[config.mk]
export PLATFORM = asap7
export DESIGN_NAME = z80_mem_cycle_seq
export DESIGN_NICKNAME = d
export VERILOG_FILES = /design/src/rtl/z80_bus_pkg.sv /design/src/rtl/z80_wait_counter.sv /design/src/rtl/z80_mem_cycle_seq.sv
export SDC_FILE = /design/constraint.sdc
export NUM_CORES = 1
export LEC_CHECK = 0
export ABC_AREA = 1
export BUFFER_PORTS_ARGS = -buffer_cell BUFx2_ASAP7_75t_R
export CELL_PAD_IN_SITES_DETAIL_PLACEMENT = 1
export CELL_PAD_IN_SITES_GLOBAL_PLACEMENT = 2
export CORE_UTILIZATION = 32
export CORNER = WC
export CTS_BUF_LIST = BUFx16f_ASAP7_75t_R
export DETAILED_ROUTE_END_ITERATION = 6
export PLACE_DENSITY = 0.82
export SLEW_MARGIN = 20
export SYNTH_ARGS = -nofsm -noshare
export SYNTH_HDL_FRONTEND = slang
export SYNTH_SLANG_ARGS = --single-unit
[constraint.sdc]
# times in ps, capacitances in fF
create_clock -name clk -period 400 [get_ports clk]
set_input_delay 20 -clock clk [delete_from_list [all_inputs] [get_ports clk]]
set_output_delay 20 -clock clk [all_outputs]
set_load 3 [all_outputs]
[src/rtl/z80_bus_pkg.sv]
// Shared types for the Z80 external memory bus sequencer: T-state encoding,
// request bundle and the idle level of the active-low strobes.
package z80_bus_pkg;

  typedef enum logic [2:0] {
    IDLE   = 3'd0,
    T1     = 3'd1,
    T2     = 3'd2,
    TW     = 3'd3,
    T3     = 3'd4,
    BUSACK = 3'd5
  } tstate_t;

  typedef struct packed {
    logic        write;
    logic [15:0] addr;
    logic [7:0]  wdata;
  } bus_req_t;

  localparam logic STROBE_INACTIVE = 1'b1;

endpackage

[src/rtl/z80_wait_counter.sv]
// Counts TW states of the current M-cycle and flags when MAX_WAIT is reached.
// MAX_WAIT=0 disables the timeout flag entirely.
module z80_wait_counter #(
  parameter int unsigned MAX_WAIT = 255
) (
  input  logic clk,
  input  logic reset,
  input  logic clr,
  input  logic inc,
  output logic timeout
);

  localparam int unsigned CW = (MAX_WAIT == 0) ? 1 : $clog2(MAX_WAIT + 1);

  logic [CW-1:0] count_q, count_d;

  always_comb begin
    count_d = count_q;
    if (clr) begin
      count_d = '0;
    end else if (inc) begin
      count_d = count_q + 1'b1;
    end
  end

  always_ff @(posedge clk) begin
    if (reset) begin
      count_q <= '0;
    end else begin
      count_q <= count_d;
    end
  end

  assign timeout = (MAX_WAIT != 0) && (count_q == CW'(MAX_WAIT));

endmodule

[src/rtl/z80_mem_cycle_seq.sv]
// Z80 memory M-cycle sequencer (T1/T2/TW/T3) with WAIT insertion and timeout.
// Optional bus request/acknowledge handling is enabled by Z80_SEQ_BUSREQ_EN.
module z80_mem_cycle_seq
  import z80_bus_pkg::*;
#(
  parameter int unsigned MAX_WAIT = 255
) (
  input  logic        clk,
  input  logic        reset,
  input  logic        req_valid,
  output logic        req_ready,
  input  logic        req_write,
  input  logic [15:0] req_addr,
  input  logic [7:0]  req_wdata,
  output logic        rsp_valid,
  output logic [7:0]  rsp_rdata,
  output logic        rsp_err,
`ifdef Z80_SEQ_BUSREQ_EN
  input  logic        busreq_n,
  output logic        busack_n,
`endif
  output logic [15:0] bus_addr,
  output logic [7:0]  bus_dout,
  output logic        bus_doe,
  input  logic [7:0]  bus_din,
  output logic        mreq_n,
  output logic        rd_n,
  output logic        wr_n,
  input  logic        wait_n
);

  tstate_t     state_q, state_d;
  logic        write_q, write_d;
  logic        req_ready_q, req_ready_d;
  logic        rsp_valid_q, rsp_valid_d;
  logic [7:0]  rsp_rdata_q, rsp_rdata_d;
  logic        rsp_err_q, rsp_err_d;
  logic [15:0] bus_addr_q, bus_addr_d;
  logic [7:0]  bus_dout_q, bus_dout_d;
  logic        bus_doe_q, bus_doe_d;
  logic        mreq_n_q, mreq_n_d;
  logic        rd_n_q, rd_n_d;
  logic        wr_n_q, wr_n_d;

  bus_req_t    req_in;
  logic        handshake;
  logic        cnt_clr, cnt_inc, cnt_timeout;
  logic        bus_grant, bus_release, accept_ok;

  assign req_in    = '{write: req_write, addr: req_addr, wdata: req_wdata};
  assign handshake = req_valid && req_ready_q;

`ifdef Z80_SEQ_BUSREQ_EN
  logic busreq_q;
  logic busack_n_q, busack_n_d;

  // busreq_n is registered so req_ready and the BUSACK decision see the same sample.
  assign bus_grant   = !busreq_q;
  assign bus_release = busreq_q;
  assign accept_ok   = busreq_n;
  assign busack_n_d  = (state_d == BUSACK) ? 1'b0 : STROBE_INACTIVE;

  always_ff @(posedge clk) begin
    if (reset) begin
      busreq_q   <= 1'b1;
      busack_n_q <= STROBE_INACTIVE;
    end else begin
      busreq_q   <= busreq_n;
      busack_n_q <= busack_n_d;
    end
  end

  assign busack_n = busack_n_q;
`else
  assign bus_grant   = 1'b0;
  assign bus_release = 1'b1;
  assign accept_ok   = 1'b1;
`endif

  z80_wait_counter #(
    .MAX_WAIT (MAX_WAIT)
  ) u_wait_counter (
    .clk     (clk),
    .reset   (reset),
    .clr     (cnt_clr),
    .inc     (cnt_inc),
    .timeout (cnt_timeout)
  );

  always_comb begin
    state_d     = state_q;
    write_d     = write_q;
    req_ready_d = 1'b0;
    rsp_valid_d = 1'b0;
    rsp_rdata_d = rsp_rdata_q;
    rsp_err_d   = rsp_err_q;
    bus_addr_d  = bus_addr_q;
    bus_dout_d  = bus_dout_q;
    bus_doe_d   = 1'b0;
    mreq_n_d    = STROBE_INACTIVE;
    rd_n_d      = STROBE_INACTIVE;
    wr_n_d      = STROBE_INACTIVE;
    cnt_inc     = 1'b0;
    cnt_clr     = 1'b1;

    case (state_q)
      IDLE, T3: begin
        state_d = IDLE;
        if (bus_grant) begin
          state_d = BUSACK;
        end else if (handshake) begin
          state_d    = T1;
          write_d    = req_in.write;
          bus_addr_d = req_in.addr;
          if (req_in.write) begin
            bus_dout_d = req_in.wdata;
          end
        end
      end
      T1:      state_d = T2;
      T2:      state_d = wait_n ? T3 : TW;
      TW:      if (wait_n || cnt_timeout) state_d = T3;
      BUSACK:  if (bus_release) state_d = IDLE;
      default: state_d = IDLE;
    endcase

    // Completion edge: capture read data; err only when the timeout forced the exit.
    if ((state_q == T2 || state_q == TW) && state_d == T3) begin
      if (!write_q) begin
        rsp_rdata_d = bus_din;
      end
      rsp_err_d = (state_q == TW) && !wait_n;
    end

    case (state_d)
      IDLE: req_ready_d = accept_ok;
      T1: begin
        mreq_n_d  = 1'b0;
        rd_n_d    = write_d;
        bus_doe_d = write_d;
      end
      T2, TW: begin
        mreq_n_d  = 1'b0;
        rd_n_d    = write_d;
        wr_n_d    = !write_d;
        bus_doe_d = write_d;
      end
      T3: begin
        bus_doe_d   = write_d;
        rsp_valid_d = 1'b1;
        req_ready_d = accept_ok;
      end
      default: ;
    endcase

    cnt_inc = (state_d == TW);
    cnt_clr = !cnt_inc;
  end

  always_ff @(posedge clk) begin
    if (reset) begin
      state_q     <= IDLE;
      write_q     <= 1'b0;
      req_ready_q <= 1'b0;
      rsp_valid_q <= 1'b0;
      rsp_rdata_q <= '0;
      rsp_err_q   <= 1'b0;
      bus_addr_q  <= '0;
      bus_dout_q  <= '0;
      bus_doe_q   <= 1'b0;
      mreq_n_q    <= STROBE_INACTIVE;
      rd_n_q      <= STROBE_INACTIVE;
      wr_n_q      <= STROBE_INACTIVE;
    end else begin
      state_q     <= state_d;
      write_q     <= write_d;
      req_ready_q <= req_ready_d;
      rsp_valid_q <= rsp_valid_d;
      rsp_rdata_q <= rsp_rdata_d;
      rsp_err_q   <= rsp_err_d;
      bus_addr_q  <= bus_addr_d;
      bus_dout_q  <= bus_dout_d;
      bus_doe_q   <= bus_doe_d;
      mreq_n_q    <= mreq_n_d;
      rd_n_q      <= rd_n_d;
      wr_n_q      <= wr_n_d;
    end
  end

  assign req_ready = req_ready_q;
  assign rsp_valid = rsp_valid_q;
  assign rsp_rdata = rsp_rdata_q;
  assign rsp_err   = rsp_err_q;
  assign bus_addr  = bus_addr_q;
  assign bus_dout  = bus_dout_q;
  assign bus_doe   = bus_doe_q;
  assign mreq_n    = mreq_n_q;
  assign rd_n      = rd_n_q;
  assign wr_n      = wr_n_q;

endmodule

==> run summary, run 1 <==
Final worst path period share -> 94.2%
RePlAce Congestion -> 0.526
# setup viols final -> 0
Drt total wl -> 582 µm
Combinational share of power -> 15.9%
Critical path origin -> state_q[1]$_SDFF_PP0_
Synth async-reset ratio -> 0%
Net Switching -> 67.5 µW
# IOs -> 76
FF-to-FF End -> rd_n$_SDFF_PP1_
Clk pwr share -> 38.8%
P_int -> 218 µW
Reg-to-Reg Start -> state_q[1]$_SDFF_PP0_
PwrDens -> 7000 nW/µm²
Netlist cell types -> 27
Maximum fanout along the worst path -> 20
Share of post-route cells with drive strength above 1 -> 53.4%
CORE AREA -> 95.5 µm²
Non-Filler Instances -> 396
HP Class -> input port to flop
Sequential Power Share -> 45.3%
Crit end category -> flop
Largest net degree at the start of global routing -> 30
CTS tree -> done
I/O Buffers -> 75
Clk buf depth -> 2
Area leader, netlist -> DFFHQNx1
Predominant post-synthesis flop cell -> DFFHQNx1
Most used cell, CP -> OAI21x1
Detailed Routing Iterations Pass 1 -> 2
Synth top area share -> 46.6%
WL M4 -> 52 µm
Total track usage -> 5.28%
H-tree levels -> 2
Crit path required time -> 447 ps
Layout area overhead -> 30.6%
Failing checks -> hold timing
Crit path cell chain -> AND2x4, AND3x4, NAND2x2, OAI21x1, INVx1, OAI21x1
Top-count cell post-synth -> DFFHQNx1
CTS Root Cell -> BUFx16f
Via count -> 2080
Residual DRC -> 0
Skew final -> 4.63 ps
Max cap viols -> 0
R2R Setup Slk -> 23 ps
Synth area leaders -> DFFHQNx1 (47%), OA21x2 (14%), INVx1 (6.4%)
Final #Nets -> 360
Initial core utilization -> 32.8%
Period minus WS final -> 377 ps
Synth Cell Area -> 31.3 µm²
Global-route wire length before repair -> 940 µm
Peak supply drop -> 2.47 mV
Row cnt -> 36
Cell count after synthesis -> 233
Clock Pin Slew Worst Setup and Hold Paths -> 19 ps
Pleak -> 548 nW
Yosys reg bits -> 50
Vias in the first global route -> 2116
Dpl cells -> 371
R2R depth -> 6
Cts bufs inserted -> 5
DRT iter0 DRCs -> 20
Net Sw Frac -> 23.6%
Worst-Margin Slew -> 193 ps
Synth Area per Inst -> 0.134 µm²
Die height -> 11.9 µm
Vias per cell -> 5.25
Placement-stage cell area -> 37.9 µm²
CP max-delay cell -> DFFHQNx1
Worst Setup Start Kind -> flop
WL M2 -> 215 µm
Synth cell count leaders -> DFFHQNx1 (50), INVx1 (46), OA21x2 (42)
Largest stage delay on the critical path -> 92 ps
Setup slack at placement -> 26.1 ps
CTS sink cnt -> 50
Ant diodes -> 0
Post-route setup TNS -> 0 ps
Final hold vios -> 1
Rel. slew slack -> 39.8%
Clock Latency Late Sink -> 58 ps
Syn. warnings -> 1
Setup ws final -> 23.3 ps
Register area share after synthesis -> 46.6%
Status -> finished, violations left
Hold_sp -> bus_din[4]
Hpwl dp -> 448 µm
Chip width -> 11.9 µm
Critical path type -> flop to flop
Synthesized net count -> 270
ANT nets after route -> 0
Crit path arrival time -> 424 ps
Die area -> 141 µm²
Final instance area -> 40.9 µm²
Max Slew Vio Count -> 0
RSZ-0062 raised after global routing -> false
Drt wl/cell -> 1.47 µm
Congestion Overflow GR -> 0
Max Clock Freq -> 2650 MHz
Hold WS -> -1.76 ps
M3 routed WL -> 273 µm
Post-CTS Setup Repair Bufs -> 0
Hold depth -> 3
Hold endpoint -> rsp_rdata[4]$_SDFFE_PP0P_
-- state kept, by name, summed over array words and instances, names as in the netlist, 3 cells and up --
register	flops
u_wait_counter.count_q	8
rsp_rdata	8
state_q	3
bus_addr	16
bus_dout	8
-- placed cells by master (no fill, tap or decap) --
master | synthesis | final
OR2x2 | 1 | 1
NAND2x1 | 6 | 6
NOR2x1 | 12 | 12
OA21x2 | 42 | 42
AND3x4 | 1 | 1
AND2x4 | 3 | 3
BUFx2 | 3 | 93
BUFx16f | 0 | 5
XOR2x2 | 1 | 1
INVx3 | 0 | 1
INVx1 | 46 | 47
INVx2 | 2 | 3
NOR2x2 | 6 | 6
OR2x6 | 1 | 1
INVx6 | 1 | 1
AND2x2 | 9 | 9
NAND3x1 | 1 | 1
OAI21x1 | 12 | 12
OR3x1 | 4 | 4
AND4x2 | 1 | 1
NAND3x2 | 1 | 1
AOI21x1 | 11 | 11
INVx4 | 1 | 1
DFFHQNx1 | 50 | 50
AND3x1 | 8 | 8
NAND2x2 | 3 | 3
-- power groups by stage --
stage | Clock [mW] | Sequential [mW] | Combinational, mW
floorplan | 0 | 0.133 | 0.0319
global placement | 0 | 0.133 | 0.0438
detailed placement | 0 | 0.133 | 0.0440
CTS | 0.114 | 0.130 | 0.0445
global route | 0.117 | 0.130 | 0.0481
finish | 0.111 | 0.130 | 0.0456
-- metrics by stage --
step | utilization (%) | total power [mW]
floorplan | - | 0.164
global placement | 39.7 | 0.177
detailed placement | 39.7 | 0.177
CTS | 41.7 | 0.288
global route | 42.8 | 0.295
finish | 42.8 | 0.286
-- worst max path at each step --
stage / to / slack, ps / depth (start not counted)
final: rd_n$_SDFF_PP1_ / 23 / 6
after global routing: rd_n$_SDFF_PP1_ / 1 / 6
after CTS: rd_n$_SDFF_PP1_ / 20 / 6
after detailed placement: wr_n$_SDFF_PP1_ / 26 / 5
after global placement: wr_n$_SDFF_PP1_ / 33 / 5
after floorplan: rsp_rdata[6]$_SDFFE_PP0P_ / 68 / 7
-- kinds of logic (layout without fill, tap and decap cells) --
kind of cell | after synthesis | in the layout | synth area share, %
XOR/XNOR | 1 | 1 | 0.512
flip-flops | 50 | 50 | 46.6
AO/OA/AOI/OAI | 65 | 65 | 22.3
AND/OR/NAND/NOR | 57 | 57 | 19.8
buffers and inverters | 60 | 151 | 10.9
-- layer usage --
metal,global-route usage [%],share of wire [%],up-vias
M1,-,-,899
M2,10.3,37,1034
M3,10.4,47,96
M4,2.72,8.9,51
M5,2.61,7.0,0
M6,0,0,0
M7,0,0,-
-- critical path, delay by kind of cell (launching register included) --
family	cells	cell delay, ps
flops	1	92
compound gates	2	70
simple gates	3	171
buf+inv	1	29
-- cell type report --
type / count / area [µm²]
Clock buffer: 5 / 1.60
Clock inverter: 3 / 0.160
Fill cell: 639 / 54.6
Inverter: 50 / 2.35
Multi-Input combinational cell: 123 / 13.3
Sequential cell: 50 / 14.6
Tap cell: 72 / 2.10
Timing Repair Buffer: 93 / 6.78
-- repair_timing --
item,4_1_cts,5_1_grt
endpoints found under the hold margin,3,14
endpoints found under the setup margin,0,0
resized for setup,0,0
hold buffers,3,14
Note: power is estimated with default switching activity, not from simulation.
==> run 2, diff against run 1 <==
Settings changed: RECOVER_POWER from default to 50.
==> run 2 against run 1 <==
Against the previous run:
- the flow still finishes with violations (hold timing)
- core utilization shrank 0.24 points
- first-iteration DRC count grew 5.0%
- design area down 0.57%
- critical path depth stayed put
- sequential cell count did not move
==> run summary, run 2 (synthesis gave the netlist of run 1 again) <==
GR Layer Usage M3 -> 10.4%
Status -> finished, violations left
M2 Resource Use GR -> 10.3%
Residual DRC -> 0
Worst Setup Start Kind -> flop
Final worst path period share -> 93.6%
Drt total wl -> 583 µm
Largest stage delay on the critical path -> 97 ps
Ant diodes -> 0
Dpl cells -> 371
CTS tree -> done
CP max-delay cell -> DFFHQNx1
Commonest non-fill, non-tap cell in the layout -> BUFx2
M3 routed WL -> 272 µm
Share of post-route cells with drive strength above 1 -> 52.2%
Vias per cell -> 5.27
Chip width -> 11.9 µm
Final instance area -> 40.7 µm²
Multi-input combinational cell area -> 13.2 µm²
Skew final -> 4.64 ps
Hold WS -> -1.79 ps
Clock Pin Slew Worst Setup and Hold Paths -> 19 ps
Maximum fanout along the worst path -> 8
Die area -> 141 µm²
Placement-stage cell area -> 37.9 µm²
Period minus WS final -> 374 ps
Hpwl dp -> 448 µm
Via count -> 2085
Crit path cell chain -> NOR2x2, NAND2x1, OR2x4, NAND2x1, NOR2x2, AND3x1
Most frequent cells in the layout -> BUFx2 (93), DFFHQNx1 (50), INVx1 (49), OA21x2 (42)
H-tree levels -> 2
CTS sink cnt -> 50
# setup viols final -> 0
Post-route setup TNS -> 0 ps
Drt wl/cell -> 1.47 µm
Vias in the first global route -> 2116
Crit path max-delay family -> simple AND/OR/NAND/NOR gates
HP Class -> input port to flop
Max Slew Vio Count -> 0
Final hold vios -> 1
Setup slack at placement -> 26.1 ps
WL M4 -> 52 µm
Critical path type -> flop to flop
Non-Filler Instances -> 396
Most Crowded Layer GR -> M3
Largest net degree at the start of global routing -> 30
Max reg flops -> 16
M4 usage -> 2.72%
RSZ-0062 raised after global routing -> false
Final #Nets -> 360
Cts bufs inserted -> 5
Die height -> 11.9 µm
I/O Buffers -> 75
Pleak -> 543 nW
Clock Latency Late Sink -> 58 ps
Initial core utilization -> 32.8%
CORE AREA -> 95.5 µm²
Detailed Routing Iterations Pass 1 -> 2
Failing checks -> hold timing
# IOs -> 76
RePlAce Congestion -> 0.526
Post-CTS Setup Repair Bufs -> 0
# fillers -> 643
Buf/Inv on CP -> 0
CTS Root Cell -> BUFx16f
Setup ws final -> 25.7 ps
Reg area -> 14.6 µm²
Total track usage -> 5.28%
Layout area overhead -> 29.9%
Congestion Overflow GR -> 0
Clk buf depth -> 2
DRT iter0 DRCs -> 21
Global-route wire length before repair -> 940 µm
Crit end category -> flop
WL M2 -> 216 µm
Max Clock Freq -> 2670 MHz
Peak supply drop -> 2.47 mV
Max cap viols -> 0
Rel. slew slack -> 39.7%
PwrDens -> 7040 nW/µm²
Crit path arrival time -> 410 ps
Pwr Total -> 286 µW
Row cnt -> 36
Crit path required time -> 436 ps
Worst-Margin Slew -> 193 ps
ANT nets after route -> 0
==> run 2: cell count changes in the layout (fill, tap and decap cells not counted) <==
cell,change
INVx4,-1
INVx1,+2
OR2x4,+1
OR2x6,-1
INVx2,-1
NAND2x2,-2
NAND2x1,+2
==> run 2: per-stage QoR <==
stage | hold slack (ps) | util [%]
2_1_floorplan | 30.5 | -
3_3_place_gp | 60.3 | 39.7
3_5_place_dp | 61.7 | 39.7
4_1_cts | 0.0203 | 41.7
5_1_grt | 0.0254 | 42.6
6_report | -1.79 | 42.6
==> run 2: timing repair <==
item / 4_1_cts / 5_1_grt
hold buffers: 3 / 14
resized for setup: 0 / 0
endpoints found under the hold margin: 3 / 14
==> run 2: metal layers <==
| layer | up-vias | share of wire [%] |
|---|---|---|
| M1 | 899 | - |
| M2 | 1039 | 37 |
| M6 | 0 | 0 |
| M3 | 96 | 47 |
| M5 | 0 | 7.0 |
| M7 | - | 0 |
| M4 | 51 | 8.9 |
==> run 2: where the power goes <==
part	total [mW]	switching [mW]	internal (mW)	leakage, nW
Clock	0.111	0.0422	0.0689	37.1
Sequential	0.130	0.00261	0.127	133
Combinational	0.0454	0.0226	0.0224	373
Total	0.286	0.0674	0.218	543
==> run 2: final timing paths <==
kind,start,to,slack [ps],cells past startpoint
hold / removal,bus_din[4],rsp_rdata[4]$_SDFFE_PP0P_,-2,3
setup / recovery,u_wait_counter.count_q[0]$_SDFF_PP0_,u_wait_counter.count_q[3]$_SDFF_PP0_,26,6
setup reg to reg,u_wait_counter.count_q[0]$_SDFF_PP0_,u_wait_counter.count_q[3]$_SDFF_PP0_,26,6
hold reg to reg,rsp_rdata[0]$_SDFFE_PP0P_,rsp_rdata[0]$_SDFFE_PP0P_,101,2
==> run 2: area by class of cell <==
cell class                 instances  share of cell area (%)
timing repair buffer              93                    16.7
multi-input combinational        123                    32.3
tap                               72                    5.16
clock inverter                     3                   0.394
inverter                          50                    5.63
sequential                        50                    35.9
clock buffer                       5                    3.94
==> run 2: tightest hold or removal path, delay by kind of cell <==
family | cells | cell delay [ps]
compound gates | 1 | 16
buf+inv | 1 | 24
simple gates | 1 | 15
==> run 3, diff against run 2 <==
Settings changed: CORE_MARGIN from default to 3, CORE_UTILIZATION 32 to 35, CTS_CLUSTER_DIAMETER from default to 20, PLACE_DENSITY 0.82 to 0.88.
Clock period 400 ps to 490 ps, I/O delays scaled along.
==> run 3 against run 2 <==
Against the previous run:
- the run now ends clean
- clock power down 18%
- sequential cell count stayed put
- critical path depth decreased by 1
- fmax is 11% lower
- clock skew shrank 1.3 ps
- sequential share of layout area rose by 1.3 points
- core utilization up 2.9 points
- sequential power down 18%
- global-route usage down 1.6 points
- worst hold slack improved by 6.5 ps
- die area grew 69%
- cell count shrank 5.6%
==> run summary, run 3 (synthesis gave the netlist of run 1 again) <==
Pleak -> 526 nW
Detailed Routing Iterations Pass 1 -> 2
Die height -> 15.5 µm
Final worst path period share -> 85.5%
Ant diodes -> 0
Non-Filler Instances -> 374
CTS sink cnt -> 50
Max reg flops -> 16
Row cnt -> 34
Worst Setup Start Kind -> flop
Most frequent cells in the layout -> BUFx2 (75), DFFHQNx1 (50), INVx1 (49), OA21x2 (42)
Hold_sp -> bus_din[2]
Maximum fanout along the worst path -> 20
Crit path required time -> 522 ps
Largest stage delay on the critical path -> 108 ps
CTS tree -> done
Clock Latency Late Sink -> 56 ps
Cts bufs inserted -> 5
M3 routed WL -> 290 µm
WL M4 -> 83 µm
Crit path arrival time -> 450 ps
Layout area overhead -> 25.3%
Final #Nets -> 342
M2 Resource Use GR -> 6.72%
Share of post-route cells with drive strength above 1 -> 49.3%
Chip width -> 15.5 µm
Die area -> 239 µm²
CP max-delay cell -> INVx1
Crit path cell chain -> AND2x4, AND3x4, INVx1, AOI21x1, OAI21x1
Max Clock Freq -> 2390 MHz
I/O Buffers -> 75
Pwr Total -> 232 µW
CTS Root Cell -> BUFx16f
FF-to-FF End -> rd_n$_SDFF_PP1_
Max Slew Vio Count -> 0
Initial core utilization -> 36.3%
Worst-Margin Slew -> 208 ps
R2R Setup Slk -> 71 ps
Post-route setup TNS -> 0 ps
RSZ-0062 raised after global routing -> false
Largest net degree at the start of global routing -> 30
Critical path type -> flop to flop
Residual DRC -> 0
Drt total wl -> 724 µm
RePlAce Congestion -> 0.506
Vias in the first global route -> 2090
CORE AREA -> 86.3 µm²
Vias per cell -> 5.44
PwrDens -> 5910 nW/µm²
M4 usage -> 2.36%
GR Layer Usage M3 -> 6.24%
Reg-to-Reg Start -> state_q[1]$_SDFF_PP0_
Via count -> 2033
ANT nets after route -> 0
Rel. slew slack -> 34.9%
Most Crowded Layer GR -> M2
Crit path max-delay family -> buffers and inverters
WL M2 -> 258 µm
Hold endpoint -> rsp_rdata[2]$_SDFFE_PP0P_
Total track usage -> 3.67%
HP Class -> input port to flop
Commonest non-fill, non-tap cell in the layout -> BUFx2
Max cap viols -> 0
DRT iter0 DRCs -> 15
Resized Gates After CTS -> 0
Clock Pin Slew Worst Setup and Hold Paths -> 16 ps
Status -> completed
Post-CTS Setup Repair Bufs -> 0
H-tree levels -> 2
Hold Buf Count CTS -> 0
Hpwl dp -> 591 µm
Congestion Overflow GR -> 0
Hold WS -> 4.74 ps
Drt wl/cell -> 1.94 µm
R2R depth -> 5
Crit end category -> flop
Clk buf depth -> 2
Dpl cells -> 366
Period minus WS final -> 419 ps
Peak supply drop -> 1.77 mV
# setup viols final -> 0
Hold depth -> 3
# IOs -> 76
Skew final -> 3.37 ps
Buf/Inv on CP -> 1
Global-route wire length before repair -> 1120 µm
Final hold vios -> 0
[run 3: cell types whose count changed in the layout (fill, tap and decap cells not counted), sizes merged]
cell  previous run  this run
BUF             98        80
[run 3: area by class of cell]
class                      count  area [µm²]
inverter                      50        2.29
fill                         586        47.0
clock buffer                   5        1.60
timing repair buffer          75        5.47
tap                           68        1.98
clock inverter                 3       0.160
multi-input combinational    123        13.2
sequential                    50        14.6
[run 3: worst reg2reg max path, delay by kind of cell, from the launching register on]
family	cells	stage delay [ps]
buf+inv	1	111
compound gates	2	97
simple gates	2	96
flops	1	92
[run 3: per-stage QoR]
step	setup slack (ps)	utilization [%]	instance area (µm²)
4_1_cts	116	45.8	39.5
3_5_place_dp	117	43.7	37.7
2_1_floorplan	158	-	31.3
6_report	71.2	45.5	39.2
5_1_grt	50.4	45.5	39.2
3_3_place_gp	124	43.7	37.7
[run 3: worst max path at each step]
stage | startpoint | to | cells past startpoint | slack [ps]
after floorplan | u_wait_counter.count_q[2]$_SDFF_PP0_ | rsp_rdata[6]$_SDFFE_PP0P_ | 7 | 158
after global placement | state_q[1]$_SDFF_PP0_ | wr_n$_SDFF_PP1_ | 5 | 124
after detailed placement | state_q[1]$_SDFF_PP0_ | wr_n$_SDFF_PP1_ | 5 | 117
after CTS | state_q[1]$_SDFF_PP0_ | rd_n$_SDFF_PP1_ | 6 | 116
after global routing | state_q[1]$_SDFF_PP0_ | rd_n$_SDFF_PP1_ | 5 | 50
final | state_q[1]$_SDFF_PP0_ | rd_n$_SDFF_PP1_ | 5 | 71
[run 3: power breakdown]
part           total, mW  switching (mW)  internal, mW
Clock             0.0905          0.0342        0.0563
Combinational     0.0355          0.0182        0.0169
Sequential         0.106         0.00223         0.104
[run 3: metal layers]
layer	vias to the layer above	part of all wire [%]
M1	863	-
M2	1029	36
M3	93	40
M4	48	11
M5	0	13
M6	0	0
M7	-	0
